**src/rtl/sim_end_ctrl.sv**
```systemverilog
// sim_end_ctrl
// Decides when a simulation run is over and why. Three ways to end a run:
//   * an error strobe from any source. Further errors are still collected
//     during a short drain window before done rises.
//   * a halt from any commit channel. This is the only way to end with pass=1.
//   * the timeout expiring. The timeout is either absolute, or in progress
//     mode it restarts on every commit.
//
// Ports:
//   clk          rising-edge clock
//   rst          synchronous active-high reset; also captures timeout_cfg
//   commit_valid per-channel commit strobes (popcount added to commit_cnt)
//   halt         per-channel halt requests
//   err          per-source error strobes
//   timeout_cfg  timeout load value, sampled only while rst=1 (0 = disabled)
//   done         sticky end-of-simulation flag
//   done_pulse   one-cycle strobe on the first cycle of done
//   pass         sticky: run ended by halt with no error
//   cause        00 none, 01 halt, 10 error, 11 timeout
//   err_src      OR of every error source seen since reset
//   halt_ch      lowest-index channel that raised the ending halt
//   commit_cnt   saturating count of committed instructions
module sim_end_ctrl #(
    parameter int NUM_CH        = 8,
    parameter int NUM_ERR       = 3,
    parameter int TMO_W         = 32,
    parameter int CNT_W         = 32,
    parameter int DRAIN_CYCLES  = 5,
    parameter int PROGRESS_MODE = 0,
    localparam int HCW          = (NUM_CH > 1) ? $clog2(NUM_CH) : 1
) (
    input  logic               clk,
    input  logic               rst,
    input  logic [NUM_CH-1:0]  commit_valid,
    input  logic [NUM_CH-1:0]  halt,
    input  logic [NUM_ERR-1:0] err,
    input  logic [TMO_W-1:0]   timeout_cfg,
    output logic               done,
    output logic               done_pulse,
    output logic               pass,
    output logic [1:0]         cause,
    output logic [NUM_ERR-1:0] err_src,
    output logic [HCW-1:0]     halt_ch,
    output logic [CNT_W-1:0]   commit_cnt
);

    typedef enum logic [1:0] {RUN, DRAIN, DONE} state_t;

    state_t             state, state_next;
    logic [TMO_W-1:0]   cfg_q;
    logic [TMO_W-1:0]   timer;
    logic [7:0]         drain_cnt;
    logic               done_q;
    logic               pass_q;
    logic [1:0]         cause_q;
    logic [NUM_ERR-1:0] err_src_q;
    logic [HCW-1:0]     halt_ch_q;
    logic [CNT_W-1:0]   cnt_q;

    logic               any_err;
    logic               any_halt;
    logic               tmo_hit;
    logic [CNT_W:0]     cnt_sum;

    // Scan from the top down so the lowest set index wins.
    function automatic logic [HCW-1:0] lowest_idx(input logic [NUM_CH-1:0] v);
        logic [HCW-1:0] r;
        r = '0;
        for (int i = NUM_CH - 1; i >= 0; i--) begin
            if (v[i]) r = HCW'(i);
        end
        return r;
    endfunction

    function automatic logic [CNT_W:0] popcount(input logic [NUM_CH-1:0] v);
        logic [CNT_W:0] s;
        s = '0;
        for (int i = 0; i < NUM_CH; i++) begin
            s = s + {{CNT_W{1'b0}}, v[i]};
        end
        return s;
    endfunction

    assign any_err  = |err;
    assign any_halt = |halt;
    // A stored config of zero means the timeout is disabled.
    assign tmo_hit  = (cfg_q != '0) && (timer == '0);
    // One extra bit catches overflow so the counter can saturate.
    assign cnt_sum  = {1'b0, cnt_q} + popcount(commit_valid);

    always_ff @(posedge clk) begin
        if (rst) state <= RUN;
        else     state <= state_next;
    end

    // Error beats halt beats timeout when several happen in the same cycle.
    always_comb begin
        state_next = state;
        case (state)
            RUN: begin
                if (any_err)
                    state_next = (DRAIN_CYCLES == 0) ? DONE : DRAIN;
                else if (any_halt || tmo_hit)
                    state_next = DONE;
            end
            DRAIN: begin
                // drain_cnt holds the number of drain cycles still to go,
                // including the current one.
                if (drain_cnt <= 8'd1) state_next = DONE;
            end
            DONE:    state_next = DONE;
            default: state_next = RUN;
        endcase
    end

    always_comb begin
        done       = (state == DONE);
        done_pulse = (state == DONE) && !done_q;
        pass       = pass_q;
        cause      = cause_q;
        err_src    = err_src_q;
        halt_ch    = halt_ch_q;
        commit_cnt = cnt_q;
    end

    always_ff @(posedge clk) begin
        if (rst) begin
            cfg_q     <= timeout_cfg;
            timer     <= timeout_cfg;
            drain_cnt <= 8'(DRAIN_CYCLES);
            done_q    <= 1'b0;
            pass_q    <= 1'b0;
            cause_q   <= 2'b00;
            err_src_q <= '0;
            halt_ch_q <= '0;
            cnt_q     <= '0;
        end else begin
            done_q <= (state == DONE);
            case (state)
                RUN: begin
                    cnt_q <= cnt_sum[CNT_W] ? '1 : cnt_sum[CNT_W-1:0];
                    if (any_err) begin
                        err_src_q <= err_src_q | err;
                        cause_q   <= 2'b10;
                    end else if (any_halt) begin
                        cause_q   <= 2'b01;
                        pass_q    <= 1'b1;
                        halt_ch_q <= lowest_idx(halt);
                    end else if (tmo_hit) begin
                        cause_q   <= 2'b11;
                    end
                    // In progress mode any commit restarts the timeout window.
                    if ((PROGRESS_MODE != 0) && (|commit_valid))
                        timer <= cfg_q;
                    else if (timer != '0)
                        timer <= timer - TMO_W'(1);
                end
                DRAIN: begin
                    cnt_q     <= cnt_sum[CNT_W] ? '1 : cnt_sum[CNT_W-1:0];
                    err_src_q <= err_src_q | err;
                    if (drain_cnt != 8'd0) drain_cnt <= drain_cnt - 8'd1;
                end
                default: begin
                end
            endcase
        end
    end

endmodule

```
**config.mk**
```make
export PLATFORM = ihp-sg13g2
export DESIGN_NAME = sim_end_ctrl
export DESIGN_NICKNAME = d
export VERILOG_FILES = /design/src/rtl/sim_end_ctrl.sv
export SDC_FILE = /design/constraint.sdc
export NUM_CORES = 1
export LEC_CHECK = 0
export BUFFER_PORTS_ARGS = -buffer_cell sg13g2_buf_2
export CAP_MARGIN = 0
export CELL_PAD_IN_SITES_DETAIL_PLACEMENT = 1
export CELL_PAD_IN_SITES_GLOBAL_PLACEMENT = 1
export CORE_MARGIN = 20
export CORE_UTILIZATION = 35
export CTS_CLUSTER_DIAMETER = 40
export DETAILED_ROUTE_END_ITERATION = 7
export PLACE_DENSITY_LB_ADDON = 0.3
export SLEW_MARGIN = 30
export SYNTH_ARGS = -nofsm -noshare
export SYNTH_HDL_FRONTEND = slang
export SYNTH_SLANG_ARGS = --single-unit
```
**constraint.sdc**
```tcl
create_clock -name clk -period 3.1 [get_ports clk]
set_input_delay 0.775 -clock clk [delete_from_list [all_inputs] [get_ports clk]]
set_output_delay 0.775 -clock clk [all_outputs]
set_load 0.02 [all_outputs]
```
======== Word-level counts from Yosys, hierarchy flattened ========
Cells that the tools add are included.
Widths: inputs -> output; s select.
word-level totals
  bits in registers ....................... 116
  input bits .............................. 53
  output and inout port bits .............. 43
  word-level logic and storage cells ...... 71
operators by class
  add/subtract/negate cells ............... 10
  order comparisons ....................... 1
  equal/unequal tests ..................... 5
  mux-type cells .......................... 21
  bitwise gates (word level) .............. 2
  reduce and logical (&&, ||, !) cells .... 22
operator list
  operator               count
  $mux 32                4
  $reduce_bool 32->1     2
  $add 32x8->33          1
  $logic_not 32->1       1
  $sub 32x1->32 const B  1
  $mux 3                 9
  $mux 2                 6
  $reduce_and 2->1       5
  $add 7x1->8            1
  $le 8x1->1 const B     1
  $reduce_bool 8->1      1
  $reduce_or 8->1        1
  $sub 8x1->8 const B    1
  $add 6x1->7            1
  $add 5x1->6            1
  $pmux 2 s3             1
  $pmux 3 s2             1
  $reduce_bool 2->1      3
  $add 4x1->5            1
  $add 3x1->4            1
  $ne 2x2->1 const B     2
  $add 2x1->3            1
  $ne 3x3->1 const B     1
  $or 3x3->3             1
  other kinds (12)       13

======== Longest topological paths before layout ========
Gate-level depths: netlist (run 1).
  word-level depth ........................ 9
  gate-level depth with buffers ........... 14
  mapped depth without buffers ............ 9

======== Worst setup path before layout (run 1) ========
Ideal clock, no wire load.
  path type ............................... input to register
  start point ............................. input port commit_valid[1]
  end point ............................... register cnt_q[27] (netlist: commit_cnt[27])
  library setup time ...................... 0.122 ns
  arrival time ............................ 2.340 ns
  required time ........................... 2.978 ns
  slack ................................... 0.637 ns
  cell stages on the path ................. 12
  path buffers ............................ 3
  cells stage by stage .................... buf_4 o21ai_1 a221oi_1 nor3_2 xor2_1 o21ai_1 a221oi_1 buf_4 buf_16 nand4_1 or2_1 a21oi_2
between the ends
  cells in the longest elaborated chain, start to end .. 9
RTL lines
  what                    line      text
  start: declaration      34        input logic [NUM_CH-1:0] commit_valid,
  $add 1x1->2             79        s = s + {{CNT_W{1'b0}}, v[i]};
  $add 2x1->3             79
  $add 3x1->4             79
  $add 4x1->5             79
  $add 5x1->6             79
  $add 6x1->7             79
  $add 7x1->8             79
  $add 32x8->33           89        assign cnt_sum = {1'b0, cnt_q} + popcount(commit_valid);
  $mux 32                 141, 159
  end signal: assignment  141       cnt_q <= cnt_sum[CNT_W] ? '1 : cnt_sum[CNT_W-1:0];
  end signal: assignment  159       cnt_q <= cnt_sum[CNT_W] ? '1 : cnt_sum[CNT_W-1:0];
  end: declaration        58        logic [CNT_W-1:0] cnt_q;
No other way between the ends.
A chain may end at the register's enable or synchronous reset.

======== Worst setup path in the final report (run 1) ========
  start point ............................. input port commit_valid[3]
  end point ............................... register cnt_q[5] (netlist: commit_cnt[5])
between the ends
  cells in the longest elaborated chain, start to end .. 7
RTL lines
  what           line
  $add 3x1->4    79
  $add 4x1->5    79
  $add 5x1->6    79
  $add 6x1->7    79
  $add 7x1->8    79
  $add 32x8->33  89
  $mux 32        141, 159
No other way between the ends.

==> results of run 1 <==
-- sequential cells by signal (all words and copies together), names as in the netlist --
signal      count
timer          32
halt_ch         3
done_q          1
commit_cnt     32
pass            1
cause           2
state           2
cfg_q          32
drain_cnt       8
err_src         3
-- worst min-delay path by stage --
stage,to,startpoint
floorplan,cfg_q[1],cfg_q[1]
detailed placement,err_src[0],err_src[0]
finish,err_src[0],err_src[0]
global route,err_src[1],err_src[1]
global placement,err_src[0],err_src[0]
CTS,err_src[0],err_src[0]
-- synthesized netlist by cell type --
cell type	n	area share
buf_4	3	0.0039
nand3_1	12	0.0098
or2_1	6	0.0049
buf_1	33	0.022
nand2_1	53	0.035
xnor2_1	27	0.035
buf_8	1	0.0021
nor2_1	37	0.024
buf_2	2	0.0016
nor3_2	4	0.0059
nand2b_1	12	0.0098
xor2_1	22	0.029
inv_1	59	0.029
tiehi	1	0.00065
nand4_1	19	0.019
o21ai_1	90	0.074
mux2_1	10	0.016
nor4_1	20	0.020
a22oi_1	3	0.0029
a221oi_1	6	0.0078
and3_2	1	0.0011
a21oi_2	1	0.0013
and4_1	8	0.010
nand3b_1	5	0.0057
a21oi_1	29	0.024
and2_1	22	0.018
nor2b_1	9	0.0074
dfrbpq_1	116	0.51
nor3_1	43	0.035
or4_1	3	0.0039
and3_1	7	0.0080
a21o_1	8	0.0092
buf_16	2	0.0082
or3_1	4	0.0046
-- per-layer routing --
layer	vias up	GRT usage	wire length [um]
Metal5	-	0	0
Metal4	0	0	151
Metal3	32	0.0953	9080
Metal2	2187	0.167	12800
Metal1	2826	-	-
-- cell type report --
class / instances / share of cell area
clock inverter: 12 / 0.00459
sequential: 116 / 0.399
clock buffer: 49 / 0.106
inverter: 59 / 0.0226
tie: 116 / 0.0591
timing repair buffer: 135 / 0.0810
multi-input combinational: 461 / 0.328
-- cell families (layout without fill, tap and decap cells) --
family                    Yosys count  count (layout)
and+or+nand+nor                   265             265
AOI/OAI and AO/OA                 137             137
DFF                               116             116
buffers and inverters             100             255
xor gates and xnor gates           49              49
muxes                              10              10
other                               1             116
-- power breakdown --
group	internal (mW)	total (mW)	switching, mW
clock network	1.54	2.14	0.598
logic	0.190	0.452	0.262
registers	2.15	2.22	0.0631
total	3.88	4.81	0.923
-- worst register-to-register path, stage by stage, from the launching register on --
cell and delay [ns]:
dfrbpq_1 0.24, nor4_1 0.08, or3_1 0.18, nor3_2 0.14, xor2_1 0.24, o21ai_1 0.14, a221oi_1 0.26, buf_2 0.19
buf_1 0.19, buf_1 0.15, nand2_1 0.08, xor2_1 0.11, o21ai_1 0.08
-- through the flow --
step	hold WS, ns	cells	util	setup slack, ns	cell area (sq um)
3_3_place_gp	0.273	887	0.410	0.165	12700
2_1_floorplan	0.269	793	-	0.637	11900
6_report	0.280	948	0.461	0.501	14200
4_1_cts	0.280	948	0.461	0.513	14200
3_5_place_dp	0.273	887	0.410	0.122	12700
5_1_grt	0.299	948	0.461	0.348	14200
==> qor.tcl, run 1 <==
set qor(critical_path.startpoint_type) {input port}
set qor(layout.filler_cells) 2167
set qor(cp.arrival_ns) 2.84
set qor(critical-path-slowest-cell) {a221oi_1}
set qor(critical-path-top-cell-by-count) {buf_1}
set qor(post_synth_and_or_nand_nor_area_fraction) 0.222
set qor(critPathCapture) {commit_cnt[5]}
set qor(timing_max_transition_violations_final) 0
set qor(post_synth_mux_area_share) 0.0164
set qor(most-common-layout-cells) {dfrbpq_1 (116), tiehi (116), buf_2 (96)}
set qor(critical_path_class) {input port to flip-flop}
set qor(cts_root_buf) {buf_8}
set qor(largest_family_of_logic_cells_by_synthesized_area) {simple AND/OR/NAND/NOR gates}
set qor(drv_cap) 0
set qor(tap_cells) 0
set qor(final-seq-area_sq_mm) 0.00568
set qor(timing.final.hold_violations) 0
set qor(drive_above_1_share) 0.159
set qor(ir_drop_mv) 3.38
set qor(area_fraction_in_compound_gates_after_synthesis) 0.119
set qor(place_congestion) 0.513
set qor(coreArea_sq_mm) 0.0309
set qor(relSlewSlack) 0.867
set qor(clk_pin_slew_worst_paths_ns) 0.02
set qor(worst-path-stages) 14
set qor(syn-mean-instance-area_sq_um) 16.4
set qor(cts_tree) {done}
set qor(critPathMaxStageDelay_ns) 0.26
set qor(portBuffers) 95
set qor(clock_tree.buffer_depth) 3
set qor(drc) 0
set qor(r2r-end) {commit_cnt[5]}
set qor(period_share) 0.839
set qor(worst-slew-pin-transition_ns) 0.333
set qor(design.portCount) 96
set qor(fp.dieH_um) 218
set qor(number_of_clock_buffers_inserted_by_tritoncts) 49
set qor(final_period_minus_worst_setup_slack_ns) 2.60
set qor(min_path_type) {flip-flop to flip-flop}
set qor(cellLeakagePower_nw) 1030
set qor(drv_fanout) 1
set qor(timing.clock.skew_ns) 0.00758
set qor(timing.critical_path.buf_inv) 5
set qor(die_w_um) 218
set qor(cp-startpoint) {commit_valid[3]}
set qor(grt_overflow_total) 0
set qor(cts-hold-fix-buffers) 0
set qor(wirelength_mm) 22.1
set qor(post_cts.repair.setup_buffers) 0
set qor(antenna_found_initial) 0
set qor(cts_h_tree_lvls) 5
set qor(path_cells) {buf_2 > buf_1 > and4_1 > or3_1 > nor3_2 > xor2_1 > o21ai_1 > a221oi_1 > buf_2 > buf_1 > buf_1 > nand2_1 > xor2_1 > o21ai_1}
set qor(r2r-start) {commit_cnt[0]}
set qor(grt_setup_unrepaired) {no}
set qor(ant_nets) 0
set qor(crit_required_ns) 3.34
set qor(routed_wire_length_per_instance_um) 23.3
set qor(area_of_combinational_cells_with_multiple_inputs_sq_mm) 0.00467
set qor(run_status) {finished with violations}
set qor(grt_util_all_layers) 0.0636
set qor(synth.ff_latch_count) 116
set qor(totalNegativeSetupSlack_ns) 0
set qor(ys_types) 34
set qor(synthXorXnorAreaFrac) 0.0641
set qor(area_growth_syn_to_layout_pct) 28.3
set qor(power_per_cell_area_mw_per_mm2) 337
set qor(post_synth_instance_area_sq_mm) 0.0111
set qor(yosysWarnings) 1
set qor(ff2ff_setup_slack_ns) 0.92
set qor(final_hpwl_dp_mm) 16.9
set qor(worstRegToRegCells) 12
set qor(drtIter0Drc) 171
set qor(first_pass_grt_wire_length_mm) 35.6
set qor(setup.worst_path.end_class) {flip-flop}
set qor(fin_total_pwr_mw) 4.81
set qor(ctsResizeCount) 0
set qor(worst_skew_pair.late_latency_ns) 0.37
set qor(viasPerCell) 5.32
set qor(min_delay_path_depth) 2
set qor(numClockSinks) 116
set qor(synth_sequential_area_ratio) 0.512
set qor(drtPass1Iterations) 4
set qor(netlist_instances) 678
set qor(failed_checks) {fanout limit}
set qor(nets) 991
set qor(max_fanout_on_critical_path) 8
set qor(n_antenna_cell) 0
set qor(cp_top_family) {buffers and inverters}
set qor(initial_core_util) 0.359
set qor(max_clock_freq_ghz) 0.385
set qor(grt_max_degree) 17
set qor(setup_viol) 0
set qor(die-area_sq_mm) 0.0476
set qor(vias) 5045
set qor(placement_rows) 46
set qor(first_global_vias) 5564
Note: power is estimated with default switching activity, not from simulation.
==> run 2: changes to the inputs <==
Settings changed: ABC_AREA set to 1.
Clock period 3.1 ns to 2.35 ns, I/O delays scaled along.
==> qor.tcl, run 2 <==
set qor(viasPerCell) 5.18
set qor(critical-path-slowest-cell) {xor2_1}
set qor(post_synth_mux_area_share) 0
set qor(critical-path-top-cell-by-count) {buf_1}
set qor(wirelength_mm) 29.3
set qor(worstRegToRegCells) 33
set qor(drv_fanout) 1
set qor(cell_internal_pwr_mw) 5.75
set qor(drc) 0
set qor(pre_cts_setup_slack_ns) -0.722
set qor(timing_max_transition_violations_final) 0
set qor(cts_h_tree_lvls) 5
set qor(worst-slew-pin-transition_ns) 0.340
set qor(fraction_of_power_consumed_by_combinational_cells) 0.210
set qor(run_status) {finished with violations}
set qor(critical_path_class) {input port to flip-flop}
set qor(most-common-layout-cells) {buf_1 (208), inv_1 (120), tiehi (116)}
set qor(cp.arrival_ns) 3.51
set qor(ys_dominant_reg_cell) {dfrbpq_1}
set qor(drtPass1Iterations) 4
set qor(timing.final.hold_violations) 0
set qor(dpl.cell_count) 1046
set qor(clk_pin_slew_worst_paths_ns) 0.03
set qor(drv_cap) 0
set qor(placement_rows) 46
set qor(number_of_clock_buffers_inserted_by_tritoncts) 49
set qor(grt_util_all_layers) 0.0783
set qor(die-area_sq_mm) 0.0473
set qor(post_synth_and_or_nand_nor_area_fraction) 0.202
set qor(worst_skew_pair.late_latency_ns) 0.37
set qor(r2r-start) {timer[0]}
set qor(synth_sequential_area_ratio) 0.515
set qor(synth.top_cell.area_share) 0.515
set qor(portBuffers) 95
set qor(fp.dieH_um) 218
set qor(grt_overflow_total) 0
set qor(setup.worst_path.end_class) {flip-flop}
set qor(cts-hold-fix-buffers) 0
set qor(initial_core_util) 0.358
set qor(setup_ws_ns) -0.911
set qor(vias) 6405
set qor(p_switching_mw) 1.76
set qor(power_per_cell_area_mw_per_mm2) 450
set qor(synth.ff_latch_count) 116
set qor(max_clock_freq_ghz) 0.307
set qor(synth_largest_area_cell) {dfrbpq_1}
set qor(design.portCount) 96
set qor(switching_fraction_of_total_power) 0.234
set qor(crit_required_ns) 2.59
set qor(nets) 1279
set qor(n_antenna_cell) 0
set qor(antenna_found_initial) 0
set qor(cp-startpoint) {commit_valid[0]}
set qor(ir_drop_mv) 10.5
set qor(post-route-util) 0.542
set qor(final_hpwl_dp_mm) 17.8
set qor(period_share) 1.39
set qor(numClockSinks) 116
set qor(layout_commonest_cell) {buf_1}
set qor(failed_checks) {fanout limit, setup timing}
set qor(area_growth_syn_to_layout_pct) 51.2
set qor(ant_nets) 0
set qor(grt_setup_unrepaired) {yes}
set qor(area_fraction_in_compound_gates_after_synthesis) 0.156
set qor(power.share.sequential) 0.412
set qor(synth.top_cells.by_count) {nand2_1 (126), dfrbpq_1 (116), o21ai_1 (115)}
set qor(max_fanout_on_critical_path) 3
set qor(syn-mean-instance-area_sq_um) 14.7
set qor(clock_tree.buffer_depth) 3
set qor(largest_family_of_logic_cells_by_synthesized_area) {simple AND/OR/NAND/NOR gates}
set qor(critPathMaxStageDelay_ns) 0.19
set qor(first_global_vias) 6587
set qor(min_path_type) {flip-flop to flip-flop}
set qor(critical_path.startpoint_type) {input port}
set qor(grt_max_degree) 17
set qor(netlist_instances) 751
set qor(r2r-end) {timer[21]}
set qor(ff2ff_setup_slack_ns) -0.69
set qor(relSlewSlack) 0.864
set qor(die_w_um) 218
set qor(fin_total_pwr_mw) 7.51
set qor(place_congestion) 0.500
set qor(critPathCapture) {commit_cnt[1]}
set qor(yosysWarnings) 1
set qor(post_synth_instance_area_sq_mm) 0.0110
set qor(drtIter0Drc) 313
set qor(first_pass_grt_wire_length_mm) 43.2
set qor(setup_viol) 67
set qor(layout.filler_cells) 2217
set qor(power_share_of_the_clock_group) 0.378
set qor(synth.top_cells.by_area) {dfrbpq_1 (51%), o21ai_1 (9.5%), nand2_1 (8.3%), inv_1 (5.4%), a21oi_1 (5.3%)}
set qor(cellLeakagePower_nw) 858
set qor(final_period_minus_worst_setup_slack_ns) 3.26
set qor(synthXorXnorAreaFrac) 0.0487
set qor(coreArea_sq_mm) 0.0308
set qor(post-synth-top-count-cell) {nand2_1}
set qor(tap_cells) 0
set qor(non_filler_cells_final) 1236
set qor(cts_tree) {done}
set qor(routed_wire_length_per_instance_um) 23.7
set qor(cts_root_buf) {buf_8}
set qor(ys_types) 29
set qor(timing.clock.skew_ns) 0.00531
set qor(drive_above_1_share) 0.221
==> run 2: cell count changes after synthesis, sizes merged, moves of 9 or more <==
cell | previous run | this run
a21oi | 30 | 64
and2 | 22 | 4
buf | 41 | 29
inv | 59 | 110
mux2 | 10 | 0
nand2 | 53 | 132
nand3 | 12 | 26
nand4 | 19 | 10
nor2 | 37 | 57
nor3 | 47 | 11
nor4 | 20 | 6
o21ai | 90 | 115
xor2 | 22 | 7
==> run 2: how the worst min path moves through the flow <==
stage                              end         start  cells after the start  slack [ns]
after floorplan           drain_cnt[7]  drain_cnt[7]                      1        0.26
after global placement      err_src[0]    err_src[0]                      2        0.27
after detailed placement  drain_cnt[7]  drain_cnt[7]                      1        0.28
after CTS                 drain_cnt[7]  drain_cnt[7]                      1        0.29
after global routing      drain_cnt[7]  drain_cnt[7]                      1        0.30
final                     drain_cnt[7]  drain_cnt[7]                      1        0.28
==> run 2: critical path: cells and delay by family <==
family / cells / cell delay (ns)
buffers and inverters: 24 / 1.77
AO/OA/AOI/OAI: 2 / 0.17
XOR/XNOR: 2 / 0.33
AND/OR/NAND/NOR: 8 / 0.64
==> run 2: stage by stage <==
| stage | cell area, sq um | hold slack (ns) | setup TNS [ns] |
|---|---|---|---|
| 4_1_cts | 16200 | 0.291 | -24.32 |
| 5_1_grt | 16700 | 0.301 | -64.10 |
| 6_report | 16700 | 0.285 | -48.58 |
| 3_5_place_dp | 13600 | 0.283 | -38.16 |
| 2_1_floorplan | 12100 | 0.264 | -34.64 |
| 3_3_place_gp | 13600 | 0.275 | -34.79 |
==> run 2: per-layer routing <==
layer / vias to the layer above / routed length [um] / GRT usage
Metal1: 3379 / - / -
Metal2: 2862 / 16700 / 0.215
Metal3: 164 / 11100 / 0.108
Metal4: 0 / 1500 / 0.00185
Metal5: - / 0 / 0
==> run 2: kinds of logic after synthesis <==
| family | after synthesis |
|---|---|
| buffers and inverters | 139 |
| DFF | 116 |
| other | 1 |
| and+or+nand+nor | 271 |
| xor gates and xnor gates | 37 |
| AOI/OAI and AO/OA | 187 |
==> run 2: layout make-up <==
cell class	count	area, sq um	area share
clock buffer	49	1500	0.0901
sequential	116	5680	0.340
timing repair buffer	338	3150	0.189
clock inverter	12	65.3	0.00391
multi-input combinational	495	4830	0.290
inverter	110	617	0.0369
tie	116	842	0.0504
==> run 2: power by group through the flow <==
stage	Clock, mW	Combinational (mW)	Sequential, mW
CTS	2.87	1.22	3.09
floorplan	0	0.566	3.11
global placement	0	0.882	3.10
detailed placement	0	0.905	3.10
global route	2.99	1.72	3.11
finish	2.84	1.58	3.09
==> run 2: timing repair <==
item | in CTS | in global routing
pin swaps | 28 | 36
endpoints found under the setup margin | 67 | 67
resized for setup | 38 | 47
setup buffers | 99 | 50
==> run 3: changes to the inputs <==
Clock period 2.35 ns to 2.8 ns, I/O delays scaled along.
==> qor.tcl, run 3 (synthesis gave the netlist of run 2 again) <==
set qor(cts_h_tree_lvls) 5
set qor(cp_top_family) {simple AND/OR/NAND/NOR gates}
set qor(fraction_of_power_consumed_by_combinational_cells) 0.170
set qor(critical-path-top-cell-by-count) {nor2_2}
set qor(drv_fanout) 1
set qor(dr_wl_metal4_um) 596
set qor(wirelength_mm) 29.0
set qor(dpl_cell_area_sq_mm) 0.0135
set qor(first_global_vias) 6572
set qor(most-common-layout-cells) {buf_1 (219), inv_1 (120), tiehi (116)}
set qor(setup_viol) 64
set qor(initial_core_util) 0.358
set qor(non_filler_cells_final) 1241
set qor(pre_cts_setup_slack_ns) -0.427
set qor(critical_path_class) {flip-flop to flip-flop}
set qor(power_share_of_the_clock_group) 0.399
set qor(post-route-util) 0.544
set qor(power.share.sequential) 0.431
set qor(die-area_sq_mm) 0.0473
set qor(grt_util_all_layers) 0.0783
set qor(worst_skew_pair.late_latency_ns) 0.37
set qor(cell_internal_pwr_mw) 4.67
set qor(critPathMaxStageDelay_ns) 0.18
set qor(critical_path.startpoint_type) {flip-flop}
set qor(drtIter0Drc) 207
set qor(worstRegToRegCells) 31
set qor(min_path_type) {flip-flop to flip-flop}
set qor(vias) 6307
set qor(cp.arrival_ns) 3.50
set qor(cts_tree) {done}
set qor(grt_max_degree) 17
set qor(critPathCapture) {timer[10]}
set qor(critical-path-slowest-cell) {dfrbpq_2}
set qor(portBuffers) 95
set qor(place_congestion) 0.504
set qor(worst-path-stages) 31
set qor(period_share) 1.17
set qor(clock_tree.buffer_depth) 3
set qor(p_switching_mw) 1.36
set qor(drtPass1Iterations) 4
set qor(r2r-start) {timer[0]}
set qor(setup.worst_path.end_class) {flip-flop}
set qor(detail_route.wirelength.metal2_mm) 17.1
set qor(fp.dieH_um) 218
set qor(cts-hold-fix-buffers) 0
set qor(max_clock_freq_ghz) 0.305
set qor(max_fanout_on_critical_path) 8
set qor(cp-startpoint) {timer[0]}
set qor(hold_ws_ns) 0.282
set qor(design.portCount) 96
set qor(switching_fraction_of_total_power) 0.226
set qor(first_pass_grt_wire_length_mm) 43.4
set qor(r2r-end) {timer[10]}
set qor(viasPerCell) 5.08
set qor(number_of_clock_buffers_inserted_by_tritoncts) 49
set qor(antenna_found_initial) 0
set qor(timing.final.hold_violations) 0
set qor(die_w_um) 218
set qor(power_per_cell_area_mw_per_mm2) 360
set qor(timing.clock.skew_ns) 0.00711
set qor(n_antenna_cell) 0
set qor(ff2ff_setup_slack_ns) -0.47
set qor(timing_max_transition_violations_final) 0
set qor(cts_root_buf) {buf_8}
set qor(tap_cells) 0
set qor(failed_checks) {fanout limit, setup timing}
set qor(nets) 1284
set qor(placement_rows) 46
set qor(dpl.cell_count) 1038
set qor(worst-slew-pin-transition_ns) 0.495
set qor(ant_nets) 0
set qor(route.metal3.wl_mm) 11.3
set qor(ir_drop_mv) 7.26
set qor(grt_overflow_total) 0
set qor(drive_above_1_share) 0.218
set qor(timing.critical_path.buf_inv) 4
set qor(coreArea_sq_mm) 0.0308
set qor(grt_setup_unrepaired) {yes}
set qor(cellLeakagePower_nw) 848
set qor(routed_wire_length_per_instance_um) 23.4
set qor(drc) 0
set qor(run_status) {finished with violations}
set qor(layout_commonest_cell) {buf_1}
set qor(final_period_minus_worst_setup_slack_ns) 3.27
set qor(crit_required_ns) 3.03
set qor(relSlewSlack) 0.803
set qor(clk_pin_slew_worst_paths_ns) 0.02
set qor(stdcell_area_sq_mm) 0.0167
set qor(numClockSinks) 116
set qor(drv_cap) 0
set qor(area_growth_syn_to_layout_pct) 51.7
set qor(final_hpwl_dp_mm) 18.0
set qor(setup_ws_ns) -0.474
-- run 3: cell types whose count changed in the layout (fill, tap and decap cells not counted), sizes merged --
cell / previous run / this run
buf: 387 / 392
-- run 3: layout make-up --
class                      count  area, sq um
fill                        2215        14100
sequential                   116         5680
multi-input combinational    495         4850
timing repair buffer         343         3180
clock buffer                  49         1500
tie                          116          842
inverter                     110          624
clock inverter                12         65.3
-- run 3: power by group through the flow --
stage	clock, mW	sequential, mW	combinational (mW)
finish	2.41	2.60	1.03
global route	2.52	2.61	1.13
CTS	2.41	2.59	0.915
detailed placement	0	2.61	0.753
global placement	0	2.60	0.732
floorplan	0	2.61	0.474
-- run 3: per-stage QoR --
step	total power, mW	setup TNS (ns)
global placement	3.33	-12.00
global route	6.27	-35.65
floorplan	3.09	-8.99
CTS	5.92	-5.22
detailed placement	3.36	-19.15
finish	6.03	-16.26
-- run 3: how the worst min path moves through the flow --
stage                   end  cells after the start         start  slack, ns
2_1_floorplan  drain_cnt[7]                      1  drain_cnt[7]       0.26
5_1_grt            cause[1]                      2      cause[1]       0.30
6_report         err_src[2]                      2    err_src[2]       0.28
3_5_place_dp     err_src[2]                      2    err_src[2]       0.28
3_3_place_gp     err_src[1]                      2    err_src[1]       0.27
4_1_cts          err_src[2]                      2    err_src[2]       0.28
-- run 3: worst reg2reg max path: cells and delay by family, from the launching register on --
family,cells,stage delay (ns)
and+or+nand+nor,26,2.41
AOI/OAI and AO/OA,1,0.12
DFF,1,0.18
buffers and inverters,4,0.44
-- run 3: what timing repair did --
action                     CTS  global route
hold endpoints to repair     0             0
pin swaps                   21            38
resized for setup           18            66
setup buffers              133            42
setup endpoints to repair   52            67
-- run 3: per-layer routing --
metal   up-vias  global-route usage  share of wire
Metal5        -                   0              0
Metal4        0            0.000648          0.021
Metal3       82               0.114           0.39
Metal2     2831               0.209           0.59
Metal1     3394                   -              -
